--- src/rtl/computie_bus_initiator_if.sv ---
// Computie initiator port bundle.
// The local request/response handshake and the multiplexed bus pins are carried together.
// master: the bus initiator's view. slave: the requester/target environment's view.
interface computie_bus_initiator_if #(
  parameter int unsigned BITWIDTH = 32
);
  logic                req_valid;
  logic                req_ready;
  logic                req_write;
  logic [BITWIDTH-1:0] req_addr;
  logic [BITWIDTH-1:0] req_wdata;
  logic                resp_valid;
  logic [BITWIDTH-1:0] resp_rdata;
  logic                resp_error;
  logic                cb_addr_strobe;
  logic                cb_data_strobe;
  logic                cb_read_write;
  logic                cb_data_ack;
  logic                cb_demux_oe;
  logic [BITWIDTH-1:0] cb_to_bus;
  logic [BITWIDTH-1:0] cb_from_bus;

  modport master (
    input  req_valid, req_write, req_addr, req_wdata, cb_data_ack, cb_from_bus,
    output req_ready, resp_valid, resp_rdata, resp_error,
           cb_addr_strobe, cb_data_strobe, cb_read_write, cb_demux_oe, cb_to_bus
  );

  modport slave (
    output req_valid, req_write, req_addr, req_wdata, cb_data_ack, cb_from_bus,
    input  req_ready, resp_valid, resp_rdata, resp_error,
           cb_addr_strobe, cb_data_strobe, cb_read_write, cb_demux_oe, cb_to_bus
  );
endinterface

--- src/rtl/computie_bus_initiator.sv ---
// Computie bus initiator: runs one address/data strobe cycle per accepted local request.
// Optional feature: define COMPUTIE_BUS_TIMEOUT_EN to end an unacknowledged data phase
// after TIMEOUT_CYCLES with resp_error set; otherwise DATA waits for ack indefinitely.
module computie_bus_initiator #(
  parameter int unsigned BITWIDTH        = 32,
  parameter int unsigned ADDR_CYCLES     = 4,
  parameter int unsigned RECOVERY_CYCLES = 4,
  parameter int unsigned TIMEOUT_CYCLES  = 255
) (
  input  logic                      comm_clock,
  input  logic                      cb_reset,
  computie_bus_initiator_if.master  bus
);

  localparam int unsigned CNT_MAX_AR = (ADDR_CYCLES > RECOVERY_CYCLES) ? ADDR_CYCLES : RECOVERY_CYCLES;
  localparam int unsigned CNT_MAX    = (CNT_MAX_AR > TIMEOUT_CYCLES) ? CNT_MAX_AR : TIMEOUT_CYCLES;
  localparam int unsigned CNT_W      = $clog2(CNT_MAX + 1);

  typedef enum logic [2:0] {
    ST_IDLE,
    ST_ADDR,
    ST_DATA,
    ST_END,
    ST_RECOVER
  } state_t;

  state_t              state_q, state_d;
  logic [CNT_W-1:0]    cnt_q, cnt_d;
  logic                req_ready_q, req_ready_d;
  logic                resp_valid_q, resp_valid_d;
  logic [BITWIDTH-1:0] resp_rdata_q, resp_rdata_d;
  logic                resp_error_q, resp_error_d;
  logic                as_q, as_d;
  logic                ds_q, ds_d;
  logic                rw_q, rw_d;
  logic                oe_q, oe_d;
  logic [BITWIDTH-1:0] to_bus_q, to_bus_d;
  logic                write_q, write_d;
  logic [BITWIDTH-1:0] wdata_q, wdata_d;
  logic [BITWIDTH-1:0] rdata_q, rdata_d;
  logic                ack_meta_q, ack_sync_q;
`ifdef COMPUTIE_BUS_TIMEOUT_EN
  logic                timeout_q, timeout_d;
`endif

  // Two-flop synchronizer for the asynchronous active-low acknowledge
  always_ff @(posedge comm_clock or negedge cb_reset) begin
    if (!cb_reset) begin
      ack_meta_q <= 1'b1;
      ack_sync_q <= 1'b1;
    end else begin
      ack_meta_q <= bus.cb_data_ack;
      ack_sync_q <= ack_meta_q;
    end
  end

  // State, counter and registered bus/response outputs
  always_ff @(posedge comm_clock or negedge cb_reset) begin
    if (!cb_reset) begin
      state_q      <= ST_IDLE;
      cnt_q        <= '0;
      req_ready_q  <= 1'b0;
      resp_valid_q <= 1'b0;
      resp_rdata_q <= '0;
      resp_error_q <= 1'b0;
      as_q         <= 1'b1;
      ds_q         <= 1'b1;
      rw_q         <= 1'b1;
      oe_q         <= 1'b0;
      to_bus_q     <= '0;
      write_q      <= 1'b0;
      wdata_q      <= '0;
      rdata_q      <= '0;
`ifdef COMPUTIE_BUS_TIMEOUT_EN
      timeout_q    <= 1'b0;
`endif
    end else begin
      state_q      <= state_d;
      cnt_q        <= cnt_d;
      req_ready_q  <= req_ready_d;
      resp_valid_q <= resp_valid_d;
      resp_rdata_q <= resp_rdata_d;
      resp_error_q <= resp_error_d;
      as_q         <= as_d;
      ds_q         <= ds_d;
      rw_q         <= rw_d;
      oe_q         <= oe_d;
      to_bus_q     <= to_bus_d;
      write_q      <= write_d;
      wdata_q      <= wdata_d;
      rdata_q      <= rdata_d;
`ifdef COMPUTIE_BUS_TIMEOUT_EN
      timeout_q    <= timeout_d;
`endif
    end
  end

  // Next-state and next-output logic for one bus cycle
  always_comb begin
    state_d      = state_q;
    cnt_d        = (cnt_q != CNT_W'(CNT_MAX)) ? cnt_q + CNT_W'(1) : cnt_q;
    req_ready_d  = 1'b0;
    resp_valid_d = 1'b0;
    resp_rdata_d = resp_rdata_q;
    resp_error_d = resp_error_q;
    as_d         = as_q;
    ds_d         = ds_q;
    rw_d         = rw_q;
    oe_d         = oe_q;
    to_bus_d     = to_bus_q;
    write_d      = write_q;
    wdata_d      = wdata_q;
    rdata_d      = rdata_q;
`ifdef COMPUTIE_BUS_TIMEOUT_EN
    timeout_d    = timeout_q;
`endif

    unique case (state_q)
      ST_IDLE: begin
        req_ready_d = 1'b1;
        if (bus.req_valid && req_ready_q) begin
          req_ready_d = 1'b0;
          write_d     = bus.req_write;
          wdata_d     = bus.req_wdata;
          to_bus_d    = bus.req_addr;
          oe_d        = 1'b1;
          rw_d        = !bus.req_write;
          as_d        = 1'b0;
          state_d     = ST_ADDR;
        end
      end

      ST_ADDR: begin
        if (cnt_q == CNT_W'(ADDR_CYCLES - 1)) begin
          ds_d = 1'b0;
          if (write_q) begin
            to_bus_d = wdata_q;
            oe_d     = 1'b1;
          end else begin
            oe_d     = 1'b0;
          end
          state_d = ST_DATA;
        end
      end

      ST_DATA: begin
        if (!ack_sync_q) begin
          rdata_d = write_q ? '0 : bus.cb_from_bus;
`ifdef COMPUTIE_BUS_TIMEOUT_EN
          timeout_d = 1'b0;
`endif
          state_d = ST_END;
        end
`ifdef COMPUTIE_BUS_TIMEOUT_EN
        else if (cnt_q == CNT_W'(TIMEOUT_CYCLES - 1)) begin
          rdata_d   = '0;
          timeout_d = 1'b1;
          state_d   = ST_END;
        end
`endif
      end

      ST_END: begin
        as_d         = 1'b1;
        ds_d         = 1'b1;
        oe_d         = 1'b0;
        rw_d         = 1'b1;
        resp_valid_d = 1'b1;
        resp_rdata_d = rdata_q;
`ifdef COMPUTIE_BUS_TIMEOUT_EN
        resp_error_d = timeout_q;
`else
        resp_error_d = 1'b0;
`endif
        state_d      = ST_RECOVER;
      end

      ST_RECOVER: begin
        // The target must have released ack before the bus is offered again
        if ((cnt_q >= CNT_W'(RECOVERY_CYCLES - 1)) && ack_sync_q) begin
          req_ready_d = 1'b1;
          state_d     = ST_IDLE;
        end
      end

      default: begin
        state_d = ST_IDLE;
      end
    endcase

    if (state_d != state_q) begin
      cnt_d = '0;
    end
  end

  assign bus.req_ready      = req_ready_q;
  assign bus.resp_valid     = resp_valid_q;
  assign bus.resp_rdata     = resp_rdata_q;
  assign bus.resp_error     = resp_error_q;
  assign bus.cb_addr_strobe = as_q;
  assign bus.cb_data_strobe = ds_q;
  assign bus.cb_read_write  = rw_q;
  assign bus.cb_demux_oe    = oe_q;
  assign bus.cb_to_bus      = to_bus_q;

endmodule

--- src/flat_wrapper.sv ---
// flat-port wrapper written by rule: the top's interface ports become plain ports
module computie_bus_initiator_flat 
#(
  parameter int unsigned BITWIDTH        = 32,
  parameter int unsigned ADDR_CYCLES     = 4,
  parameter int unsigned RECOVERY_CYCLES = 4,
  parameter int unsigned TIMEOUT_CYCLES  = 255
)
  (comm_clock, cb_reset, bus_req_valid, bus_req_write, bus_req_addr, bus_req_wdata, bus_cb_data_ack, bus_cb_from_bus, bus_req_ready, bus_resp_valid, bus_resp_rdata, bus_resp_error, bus_cb_addr_strobe, bus_cb_data_strobe, bus_cb_read_write, bus_cb_demux_oe, bus_cb_to_bus);
  computie_bus_initiator_if #(.BITWIDTH(BITWIDTH)) bus_i ();
  input  logic comm_clock;
  input  logic cb_reset;
  input wire logic [$bits(bus_i.req_valid)-1:0] bus_req_valid;
  input wire logic [$bits(bus_i.req_write)-1:0] bus_req_write;
  input wire logic [$bits(bus_i.req_addr)-1:0] bus_req_addr;
  input wire logic [$bits(bus_i.req_wdata)-1:0] bus_req_wdata;
  input wire logic [$bits(bus_i.cb_data_ack)-1:0] bus_cb_data_ack;
  input wire logic [$bits(bus_i.cb_from_bus)-1:0] bus_cb_from_bus;
  output wire logic [$bits(bus_i.req_ready)-1:0] bus_req_ready;
  output wire logic [$bits(bus_i.resp_valid)-1:0] bus_resp_valid;
  output wire logic [$bits(bus_i.resp_rdata)-1:0] bus_resp_rdata;
  output wire logic [$bits(bus_i.resp_error)-1:0] bus_resp_error;
  output wire logic [$bits(bus_i.cb_addr_strobe)-1:0] bus_cb_addr_strobe;
  output wire logic [$bits(bus_i.cb_data_strobe)-1:0] bus_cb_data_strobe;
  output wire logic [$bits(bus_i.cb_read_write)-1:0] bus_cb_read_write;
  output wire logic [$bits(bus_i.cb_demux_oe)-1:0] bus_cb_demux_oe;
  output wire logic [$bits(bus_i.cb_to_bus)-1:0] bus_cb_to_bus;
  assign bus_i.req_valid = bus_req_valid;
  assign bus_i.req_write = bus_req_write;
  assign bus_i.req_addr = bus_req_addr;
  assign bus_i.req_wdata = bus_req_wdata;
  assign bus_i.cb_data_ack = bus_cb_data_ack;
  assign bus_i.cb_from_bus = bus_cb_from_bus;
  assign bus_req_ready = bus_i.req_ready;
  assign bus_resp_valid = bus_i.resp_valid;
  assign bus_resp_rdata = bus_i.resp_rdata;
  assign bus_resp_error = bus_i.resp_error;
  assign bus_cb_addr_strobe = bus_i.cb_addr_strobe;
  assign bus_cb_data_strobe = bus_i.cb_data_strobe;
  assign bus_cb_read_write = bus_i.cb_read_write;
  assign bus_cb_demux_oe = bus_i.cb_demux_oe;
  assign bus_cb_to_bus = bus_i.cb_to_bus;
  computie_bus_initiator #(.BITWIDTH(BITWIDTH), .ADDR_CYCLES(ADDR_CYCLES), .RECOVERY_CYCLES(RECOVERY_CYCLES), .TIMEOUT_CYCLES(TIMEOUT_CYCLES)) u_core (.comm_clock(comm_clock), .cb_reset(cb_reset), .bus(bus_i));
endmodule
--- config.mk ---
export PLATFORM = ihp-sg13g2
export DESIGN_NAME = computie_bus_initiator_flat
export DESIGN_NICKNAME = d
export VERILOG_FILES = /design/src/rtl/computie_bus_initiator_if.sv /design/src/rtl/computie_bus_initiator.sv /design/src/flat_wrapper.sv
export SDC_FILE = /design/constraint.sdc
export NUM_CORES = 1
export LEC_CHECK = 0
export ABC_AREA = 1
export BUFFER_PORTS_ARGS = -buffer_cell sg13g2_buf_4
export CORE_ASPECT_RATIO = 0.5
export CORE_MARGIN = 20
export CORE_UTILIZATION = 49
export CTS_BUF_LIST = sg13g2_buf_4 sg13g2_buf_8
export DETAILED_ROUTE_END_ITERATION = 12
export PLACE_DENSITY = 0.79
export SLEW_MARGIN = 25
export SYNTH_ARGS = -nofsm -noshare
export SYNTH_HDL_FRONTEND = slang
export SYNTH_SLANG_ARGS = --single-unit
export TNS_END_PERCENT = 50
--- constraint.sdc ---
create_clock -name comm_clock -period 0.95 [get_ports comm_clock]
set_input_delay 0.285 -clock comm_clock [delete_from_list [all_inputs] [get_ports comm_clock]]
set_output_delay 0.285 -clock comm_clock [all_outputs]
set_load 0.02 [all_outputs]
Yosys cells after proc, flatten, opt, wreduce, memory -nomap -nowiden
Cells that the tools add are included.
{"block": "word_totals", "elab_cells": 69, "reg_bits": 148, "out_inout_bits": 71}
{"block": "op_classes", "n_lt_le_gt_ge": 1, "n_bitwise": 1, "n_eq_ne": 10, "addsub": 1, "muxes": 26, "reduce_logical": 15}
{"operator": "$mux 32", "count": 4}
{"operator": "$pmux 32 s2", "count": 1}
{"operator": "$mux 8", "count": 2}
{"operator": "$pmux 3 s5", "count": 1}
{"operator": "$mux 3", "count": 4}
{"operator": "$mux 1", "count": 9}
{"operator": "$add 8x1->8 const B", "count": 1}
{"operator": "$eq 8x2->1 const B", "count": 1}
{"operator": "$ge 8x2->1 const B", "count": 1}
{"operator": "$ne 8x8->1 const B", "count": 1}
{"operator": "$pmux 1 s2", "count": 4}
{"operator": "$reduce_and 2->1", "count": 4}
{"operator": "$reduce_bool 2->1", "count": 4}
{"operator": "$eq 3x2->1 const B", "count": 2}
{"operator": "$ne 2x1->1 const B", "count": 3}
{"operator": "$reduce_and 4->1", "count": 1}
{"operator": "$eq 3x1->1 const B", "count": 1}
{"operator": "$eq 3x3->1 const B", "count": 1}
{"operator": "$logic_not 3->1", "count": 1}
{"operator": "$ne 3x3->1", "count": 1}
{"operator": "$pmux 1 s3", "count": 1}
{"operator": "$reduce_and 3->1", "count": 1}
{"operator": "$reduce_bool 3->1", "count": 1}
{"operator": "$logic_and 1x1->1", "count": 2}
{"operator": "2 further kinds", "count": 2}

Logic depth before layout (Yosys ltp)
Gate-level depths: netlist of run 1.
{"block": "logic_depth", "word_depth": 6, "mapped_depth": 10}

Least setup slack after synthesis of run 1
Ideal clock, no wire load.
{"block": "synth_path", "path_type": "input-to-reg", "startpoint": "input bus_req_valid", "endpoint": "register u_core.to_bus_q[10] (netlist: u_core.bus.cb_to_bus[10])", "setup_time_ns": 0.127, "path_stages": 9, "t_required_ns": 0.823, "arrival_ns": 0.892, "path_slack_ns": -0.069, "path_buffers": 3, "path_cell_list": "nand2_1 inv_1 nand2_1 buf_2 o21ai_1 nand2_2 buf_8 buf_8 o21ai_1"}
{"block": "synth_via", "elab_chain_cells": 3}
{"item": "from (decl)", "line_no": "flat_wrapper.sv:13", "source": "input wire logic [$bits(bus_i.req_valid)-1:0] bus_req_valid;"}
{"item": "$logic_and 1x1->1", "line_no": "computie_bus_initiator.sv:121", "source": "if (bus.req_valid && req_ready_q) begin"}
{"item": "$ne 2x1->1 (no line)"}
{"item": "$reduce_and 4->1 (no line)"}
{"item": "to (signal assigned)", "line_no": "computie_bus_initiator.sv:88", "source": "to_bus_q <= to_bus_d;"}
{"item": "to (decl)", "line_no": "computie_bus_initiator.sv:37", "source": "logic [BITWIDTH-1:0] to_bus_q, to_bus_d;"}
Every way passes these cells.
A chain may end at the register's enable or synchronous reset.

Final worst setup path of run 1
{"block": "layout_path", "startpoint": "register u_core.state_q[0]", "endpoint": "register u_core.to_bus_q[26] (netlist: u_core.bus.cb_to_bus[26])"}
{"block": "layout_via", "elab_chain_cells": 3}
{"item": "from (decl)", "line_no": "computie_bus_initiator.sv:27", "source": "state_t state_q, state_d;"}
{"item": "from (signal assigned)", "line_no": "computie_bus_initiator.sv:78", "source": "state_q <= state_d;"}
{"item": "$eq 3x1->1 / $logic_not 3->1 (equally long branches)", "line_no": "computie_bus_initiator.sv:118", "source": "unique case (state_q)"}
{"item": "$ne 2x1->1 (no line) / $reduce_bool 2->1 (equally long branches)"}
{"item": "$reduce_and 4->1 (no line)"}
Several ways; a longest one is shown, not always the timed one.

==> results.json, run 1 <==
{
  "status": "complete, but fails checks",
  "violations": "max-fanout violations, negative setup slack",
  "track_usage": 0.08980,
  "h-tree-depth": 5,
  "slew_viol_final": 0,
  "num_io_pins": 172,
  "wl_per_cell_um": 27.51,
  "tightest_slew_ns": 0.1995,
  "layout-drive-gt1-share": 0.3764,
  "nWellTaps": 0,
  "cts_root_buf": "buf_8",
  "synthFlopType": "dfrbpq_1",
  "clk_path_buf_depth": 3,
  "power_w": 0.02841,
  "port_buffers": 170,
  "grt_start_max_net_pins": 17,
  "grtUsagemetal3": 0.1194,
  "synth_area_leader_cell": "dfrbpq_1",
  "use_metal2": 0.2543,
  "n_antenna_cell": 0,
  "critPathKind": "reg -> reg",
  "dieArea_um2": 37760,
  "synthCells": 650,
  "wl_um": 26820,
  "cts_buffers": 49,
  "utilization": 0.7645,
  "syn_area_per_cell_um2": 17.51,
  "clock_skew_ns": 0.01008,
  "drv_fanout": 1,
  "maxSlewHeadroom": 0.9204,
  "antenna_found_initial": 0,
  "powerDensity_nw_per_um2": 1693,
  "cp.required_ns": 1.10,
  "synth_most_common_cell": "dfrbpq_1",
  "slowest_stage": "dfrbpq_2",
  "vdd_ir_drop_max_mv": 30.00,
  "num_rows": 27,
  "die_y_um": 147.8,
  "worst_slack_ns": -0.2047,
  "start_util": 0.5185,
  "wl_metal3_um": 9530,
  "hpwl_um": 19520,
  "synth.cells.most_frequent": "dfrbpq_1, o21ai_1, inv_1",
  "finalHoldViolCount": 0,
  "yosysSeqAreaShare": 0.6371,
  "nets": 1066,
  "gp_congestion": 0.5184,
  "fillCellCount": 854,
  "drtPass1Iterations": 4,
  "grt_pass1_vias": 5552,
  "via_per_inst": 5.706,
  "wl_metal4_um": 1197,
  "finalSetupViolCount": 109,
  "synth_fp_nets": 751,
  "synth.area.top_cells": "dfrbpq_1, o21ai_1, a21oi_1, nand2_1, nor2_1",
  "regToRegSetupSlack_ns": -0.20,
  "netlist.area_leader.share": 0.6371,
  "fmax_ghz": 0.8660,
  "yosysWarnings": 1,
  "grt_pass1_wl_um": 39360,
  "wl_metal2_um": 16090,
  "drc": 0,
  "drtAntennaViolNets": 0,
  "synthDistinctLibCells": 22,
  "hold_class": "in -> reg",
  "synth_area_um2": 11380,
  "critPathMaxFanout": 8,
  "endpoint_kind": "register",
  "grt.busiest_layer": "Metal2",
  "ys_ff_latch": 148,
  "cts.clk_slew.worst_paths_ns": 0.03,
  "design.core.area_um2": 21950,
  "cts.sink_count": 148,
  "crit_arrival_ns": 1.31,
  "drtIter0Drc": 368,
  "die_w_um": 255.5,
  "power.leakage_nw": 498.4,
  "path_cells": "inv_4, nor2_2, nand2_2, buf_2, buf_1, nor2_1, a21oi_1, o21ai_1",
  "fin_cells": 975,
  "worstSkewPairLatency_ns": 0.30,
  "area_growth_syn_to_layout_pct": 47.43,
  "vias": 5563,
  "cpPeakStageDelay_ns": 0.22,
  "overflow": 0,
  "post-place-cells": 906,
  "start_kind": "register",
  "cts_tree": "done",
  "grt_use_metal4": 0.002349,
  "rsz0062_at_grt": "yes",
  "final.period_utilization": 1.215,
  "min_period_ns": 1.155,
  "cap_violations": 0
}
==> final cells by class <==
| class | count | area (um^2) | area share |
|---|---|---|---|
| clock buffers | 49 | 1156 | 0.06889 |
| clock inverters | 12 | 65.32 | 0.003893 |
| inverters | 80 | 450.0 | 0.02682 |
| multi-input cells | 382 | 3446 | 0.2054 |
| flip-flops and latches | 148 | 7265 | 0.4330 |
| tie cells | 1 | 7.258 | 0.0004326 |
| repair buffers | 303 | 4389 | 0.2616 |
==> cells in the final DEF, fill, tap and decap left out, types with 2 or more instances in the layout <==
cell type,instances
buf_16,7
nand3_1,36
and2_1,2
o21ai_1,103
nor2b_2,2
buf_4,180
buf_2,25
nand2_1,64
nand2b_1,2
dfrbpq_1,140
buf_8,84
buf_1,56
inv_2,2
inv_4,2
xnor2_1,4
a21oi_1,66
nor2_1,42
nor2_2,31
inv_1,88
xor2_1,2
a21oi_2,5
nand2_2,19
dfrbpq_2,8
==> power breakdown <==
group	total [W]	internal (W)	switching (W)
clock	0.00583	0.00381	0.00202
sequential	0.0132	0.0123	0.000820
combinational	0.00942	0.00457	0.00485
total	0.0284	0.0207	0.00769
==> logic make-up (layout without fill, tap and decap cells) <==
kind of cell	Yosys count	in the layout	share of synthesized area
other cells	1	1	0.0006378
compound gates	174	174	0.1387
simple gates	202	202	0.1401
buf+inv	119	444	0.07573
xor+xnor	6	6	0.007653
flops	148	148	0.6371
==> metrics by stage <==
stage	hold slack, ns	worst slack, ns	instance area, um^2	TNS [ns]
2_1_floorplan	0.1836	-0.05120	11450	-1.430
3_3_place_gp	0.1849	-0.1277	14800	-7.644
4_1_cts	0.1021	-0.1151	16260	-5.831
3_5_place_dp	0.1869	-0.1707	14800	-10.37
5_1_grt	0.09618	-0.2620	16780	-15.68
6_report	0.1176	-0.2047	16780	-10.28
==> path summary, 6_finish.rpt <==
| path | start | to | depth (start not counted) |
|---|---|---|---|
| hold reg to reg | u_core.ack_meta_q | u_core.ack_sync_q | 0 |
| setup / recovery | u_core.state_q[0] | u_core.bus.cb_to_bus[26] | 8 |
| setup reg to reg | u_core.state_q[0] | u_core.bus.cb_to_bus[26] | 8 |
| min in group asynchronous | cb_reset | u_core.wdata_q[12] | 2 |
| hold / removal | bus_cb_data_ack | u_core.ack_meta_q | 2 |
| max in group asynchronous | cb_reset | u_core.bus.cb_to_bus[10] | 3 |
==> what timing repair did <==
item                                    in CTS  in global routing
pin swaps                                    8                 13
endpoints found under the setup margin     110                146
gates resized for setup                     33                 81
cloned                                       0                  0
setup buffers                                1                  7
hold buffers                                 0                  0
==> metal layers <==
layer	vias to the layer above	share of wire
Metal4	0	0.045
Metal2	2548	0.60
Metal3	150	0.36
Metal5	-	0
Metal1	2865	-
==> flip-flops by register name, indices dropped and copies added (netlist names), 3 cells and up <==
register	flops
u_core.state_q	3
u_core.bus.cb_to_bus	32
u_core.bus.resp_rdata	32
u_core.cnt_q	8
u_core.rdata_q	32
u_core.wdata_q	32
==> critical path: cells and delay by family, from the launching register on <==
| family | cells | cell delay (ns) |
|---|---|---|
| AOI/OAI and AO/OA | 2 | 0.21 |
| buffers and inverters | 3 | 0.34 |
| DFF | 1 | 0.22 |
| and+or+nand+nor | 3 | 0.26 |
(Power assumes the default switching activity.)
==> run 2, diff against run 1 <==
- RECOVER_POWER: unset -> 25
==> run 2 against run 1 <==
The run still ends with max-fanout violations, negative setup slack unresolved. Non-clock buffer count unchanged. Clock power about the same. First-iteration DRC count decreased by 0.54%. Flip-flop and latch count did not move. Setup slack lost 0.0046 ns. Maximum frequency decreased by 0.40%. Utilization fell by 0.38 points. Via count increased by 0.59%. Critical path depth unchanged. Critical endpoint unchanged.
==> results.json, run 2 (synthesis gave the netlist of run 1 again) <==
{
  "gp_congestion": 0.5184,
  "vias": 5596,
  "hold_class": "in -> reg",
  "whs_path_depth": 3,
  "rsz0062_at_grt": "yes",
  "grt_pass1_vias": 5552,
  "fillCellCount": 865,
  "path_depth": 8,
  "overflow": 0,
  "die_w_um": 255.5,
  "post-place-cells": 906,
  "path_cells": "inv_4, nor2_2, nand2_2, buf_2, buf_1, nor2_1, a21oi_1, o21ai_1",
  "worstSkewPairLatency_ns": 0.30,
  "final_common_cell": "buf_4",
  "grt_start_max_net_pins": 17,
  "status": "complete, but fails checks",
  "cap_violations": 0,
  "endpoint_kind": "register",
  "clock_skew_ns": 0.007340,
  "nWellTaps": 0,
  "drtAntennaViolNets": 0,
  "fin_cells": 975,
  "power.leakage_nw": 499.8,
  "worst-path-buf-inv": 3,
  "num_io_pins": 172,
  "cts_buffers": 49,
  "via_per_inst": 5.739,
  "cts.sink_count": 148,
  "wl_um": 26870,
  "design.core.area_um2": 21950,
  "antenna_found_initial": 0,
  "critPathKind": "reg -> reg",
  "cpPeakStageDelay_ns": 0.22,
  "cts.clk_slew.worst_paths_ns": 0.03,
  "drtIter0Drc": 366,
  "num_rows": 27,
  "final.period_utilization": 1.220,
  "nets": 1066,
  "grt_pass1_wl_um": 39360,
  "multi_input_area_um2": 3446,
  "wl_per_cell_um": 27.56,
  "powerDensity_nw_per_um2": 1701,
  "slew_viol_final": 0,
  "finalHoldViolCount": 0,
  "slowest_stage": "dfrbpq_2",
  "die_y_um": 147.8,
  "n_antenna_cell": 0,
  "ff_latch_area_um2": 7265,
  "critPathMaxFanout": 8,
  "drv_fanout": 1,
  "hpwl_um": 19520,
  "tightest_slew_ns": 0.2361,
  "port_buffers": 170,
  "drc": 0,
  "clk_path_buf_depth": 3,
  "fmax_ghz": 0.8626,
  "maxSlewHeadroom": 0.9058,
  "start_kind": "register",
  "dieArea_um2": 37760,
  "crit_arrival_ns": 1.31,
  "cp.required_ns": 1.10,
  "crit_family": "buffers and inverters",
  "cts_hold_buf": 0,
  "drtPass1Iterations": 4,
  "cts_tree": "done",
  "vdd_ir_drop_max_mv": 30.09,
  "finalSetupViolCount": 109,
  "preCtsSetupSlack_ns": -0.1707,
  "rr_worst_depth": 8,
  "cts_root_buf": "buf_8",
  "area_growth_syn_to_layout_pct": 46.70,
  "track_usage": 0.08980,
  "layout-drive-gt1-share": 0.3651,
  "worst_slack_ns": -0.2093,
  "violations": "max-fanout violations, negative setup slack",
  "h-tree-depth": 5,
  "start_util": 0.5185,
  "mostFrequentLayoutCells": "buf_4, dfrbpq_1, o21ai_1",
  "min_period_ns": 1.159
}
-- run 2: layout make-up --
class                           count  area share
Clock buffer                       49     0.06923
Clock inverter                     12    0.003913
Inverter                           80     0.02695
Multi-Input combinational cell    382      0.2064
Sequential cell                   148      0.4352
Tie cell                            1   0.0004347
Timing Repair Buffer              303      0.2579
-- run 2: metrics by stage --
stage          utilization  TNS (ns)  hold slack, ns  area (um^2)  total power [W]
2_1_floorplan            -    -1.430          0.1836        11450          0.01752
3_3_place_gp        0.6744    -7.644          0.1849        14800          0.02076
3_5_place_dp        0.6744    -10.37          0.1869        14800          0.02115
4_1_cts             0.7407    -5.831          0.1021        16260          0.02752
5_1_grt             0.7607    -15.68          0.1284        16690          0.02967
6_report            0.7607    -10.42          0.1535        16690          0.02840
-- run 2: where the power goes --
group,switching (W),internal [W]
logic,0.00486,0.00455
registers,0.000821,0.0123
clock network,0.00201,0.00381
-- run 2: layer usage --
metal / track usage / wire (um) / up-vias / part of all wire
Metal3: 0.1194 / 9491 / 149 / 0.35
Metal5: 0 / 49 / - / 0.0018
Metal4: 0.002349 / 976 / 5 / 0.036
Metal1: - / - / 2867 / -
Metal2: 0.2543 / 16350 / 2575 / 0.61
-- run 2: worst reg2reg max path, stage delays in order (launching register included) --
cell and delay, ns:
dfrbpq_2 0.22, inv_4 0.04, nor2_2 0.07, nand2_2 0.10, buf_2 0.15, buf_1 0.15
nor2_1 0.09, a21oi_1 0.07, o21ai_1 0.14
-- run 2: final timing paths --
kind,slack [ns],from,end
min in group asynchronous,0.49,cb_reset,u_core.bus.resp_rdata[25]
worst min-delay path,0.15,bus_req_wdata[3],u_core.wdata_q[3]
max in group asynchronous,0.07,cb_reset,u_core.bus.cb_to_bus[0]
worst max-delay path,-0.21,u_core.state_q[0],u_core.bus.cb_to_bus[26]
worst min register to register,0.19,u_core.ack_meta_q,u_core.ack_sync_q
worst max register to register,-0.21,u_core.state_q[0],u_core.bus.cb_to_bus[26]
-- run 2: timing repair --
item / 4_1_cts / 5_1_grt
gates resized for setup: 33 / 81
setup buffers: 1 / 7
gates cloned: 0 / 0
pin swaps: 8 / 13
setup endpoints to repair: 110 / 146
==> run 3, diff against run 2 <==
- BUFFER_PORTS_ARGS: -buffer_cell sg13g2_buf_4 -> unset
- CORE_UTILIZATION: 49 -> 56
- DONT_BUFFER_PORTS: unset -> 1
==> run 3 against run 2 <==
The flow still finishes with violations (max-fanout violations, negative setup slack). Worst hold slack got worse by 0.11 ns. Critical path depth did not move. Combinational power fell by 34%. Maximum frequency rose by 9.0%. Sequential share of layout area rose by 9.3 points. Cell area fell by 18%. Register-to-register slack improved by 0.096 ns. Clock-buffer cell count did not move. Wire length fell by 18%. Sequential power rose by 6%. Largest power group unchanged.
==> results.json, run 3 (synthesis gave the netlist of run 1 again) <==
{
  "status": "complete, but fails checks",
  "violations": "max-fanout violations, negative setup slack",
  "overflow": 0,
  "powerDensity_nw_per_um2": 1886,
  "slew_viol_final": 0,
  "drc": 0,
  "port_buffers": 0,
  "crit_arrival_ns": 1.22,
  "start_kind": "register",
  "final_common_cell": "dfrbpq_1",
  "design.core.area_um2": 19010,
  "finalSetupViolCount": 63,
  "multi_input_area_um2": 3386,
  "wl_um": 22120,
  "ff_latch_area_um2": 7259,
  "whs_path_depth": 1,
  "vdd_ir_drop_max_mv": 27.58,
  "track_usage": 0.08492,
  "rr_worst_depth": 8,
  "hpwl_um": 16250,
  "clock_skew_ns": 0.004478,
  "drtPass1Iterations": 4,
  "vias": 4696,
  "postLayoutCellArea_um2": 13740,
  "maxSlewHeadroom": 0.9271,
  "wl_metal2_um": 12980,
  "drtAntennaViolNets": 0,
  "fmax_ghz": 0.9402,
  "cts_root_buf": "buf_8",
  "cts.sink_count": 148,
  "cts_hold_buf": 0,
  "min_period_ns": 1.064,
  "antenna_found_initial": 0,
  "post-place-cells": 722,
  "rr_startpoint": "u_core.state_q[0]",
  "place_area_um2": 12130,
  "tightest_slew_ns": 0.1827,
  "clk_path_buf_depth": 3,
  "final.period_utilization": 1.120,
  "drv_fanout": 1,
  "hold_class": "in -> reg",
  "finalHoldViolCount": 0,
  "nets": 878,
  "critPathMaxFanout": 8,
  "cp.required_ns": 1.10,
  "layout-drive-gt1-share": 0.1931,
  "nWellTaps": 0,
  "rr_endpoint": "u_core.bus.cb_to_bus[30]",
  "cts_tree": "done",
  "drtIter0Drc": 267,
  "grt_start_max_net_pins": 149,
  "mostFrequentLayoutCells": "dfrbpq_1, o21ai_1, inv_1",
  "grt_pass1_vias": 4768,
  "h-tree-depth": 5,
  "rsz0062_at_grt": "yes",
  "fillCellCount": 772,
  "cts_buffers": 49,
  "gp_congestion": 0.5396,
  "wl_per_cell_um": 28.10,
  "endpoint_kind": "register",
  "die_y_um": 140.8,
  "via_per_inst": 5.967,
  "critPathKind": "reg -> reg",
  "utilization": 0.7227,
  "regToRegSetupSlack_ns": -0.11,
  "grt_pass1_wl_um": 33240,
  "cts.clk_slew.worst_paths_ns": 0.03,
  "num_io_pins": 172,
  "cap_violations": 0,
  "whs_endpoint": "u_core.ack_meta_q",
  "dieArea_um2": 34020,
  "die_w_um": 241.6,
  "power.leakage_nw": 449.5,
  "wl_metal4_um": 418,
  "num_rows": 25,
  "fin_cells": 787,
  "worstSkewPairLatency_ns": 0.30,
  "holdCritStartpoint": "bus_cb_data_ack",
  "start_util": 0.5988,
  "area_growth_syn_to_layout_pct": 20.70,
  "wl_metal3_um": 8719,
  "worst_slack_ns": -0.1136,
  "n_antenna_cell": 0
}
[run 3: cell type report]
class,count,area share
flip-flops and latches,148,0.5285
multi-input cells,382,0.2465
repair buffers,115,0.1032
clock buffers,49,0.08415
inverters,80,0.03236
clock inverters,12,0.004756
tie cells,1,0.0005284
[run 3: worst max path at each step]
stage | cells after the start | from | slack, ns | to
2_1_floorplan | 10 | bus_req_valid | -0.05 | u_core.bus.cb_to_bus[10]
3_3_place_gp | 8 | u_core.state_q[0] | -0.09 | u_core.bus.cb_to_bus[9]
6_report | 8 | u_core.state_q[0] | -0.11 | u_core.bus.cb_to_bus[30]
5_1_grt | 9 | u_core.state_q[0] | -0.19 | u_core.bus.cb_to_bus[30]
4_1_cts | 8 | u_core.state_q[0] | -0.09 | u_core.bus.cb_to_bus[6]
3_5_place_dp | 9 | u_core.state_q[0] | -0.12 | u_core.bus.cb_to_bus[23]
[run 3: power by group]
group          switching [W]  total (W)  internal (W)
Combinational        0.00333    0.00618       0.00285
Sequential           0.00166     0.0140        0.0123
Clock                0.00192    0.00572       0.00381
Total                0.00690     0.0259        0.0190
[run 3: worst max-delay path, cell delays in order, from the launching register on]
cell	delay, ns
dfrbpq_2	0.21
inv_2	0.04
nor2_2	0.06
nand2_2	0.09
o21ai_1	0.12
nand2_2	0.09
buf_2	0.11
buf_4	0.10
o21ai_1	0.12
[run 3: metal layers]
| metal | GRT usage | share of wire | vias to the layer above |
|---|---|---|---|
| Metal1 | - | - | 2483 |
| Metal4 | 0 | 0.019 | 0 |
| Metal2 | 0.2294 | 0.59 | 2114 |
| Metal5 | 0 | 0 | - |
| Metal3 | 0.1233 | 0.39 | 99 |
[run 3: per-stage QoR]
| step | setup TNS [ns] | total power, W | setup WS [ns] | hold WS (ns) |
|---|---|---|---|---|
| floorplan | -1.430 | 0.01752 | -0.05120 | 0.1836 |
| global placement | -4.530 | 0.01910 | -0.08532 | 0.1842 |
| detailed placement | -7.095 | 0.01940 | -0.1179 | 0.1927 |
| CTS | -2.226 | 0.02581 | -0.08800 | 0.03266 |
| global route | -9.468 | 0.02716 | -0.1889 | 0.02153 |
| finish | -2.768 | 0.02591 | -0.1136 | 0.04665 |
[run 3: what timing repair did]
| item | in CTS | in global routing |
|---|---|---|
| resized for setup | 44 | 19 |
| setup buffers | 8 | 0 |
| setup endpoints to repair | 128 | 119 |
| pin swaps | 5 | 1 |
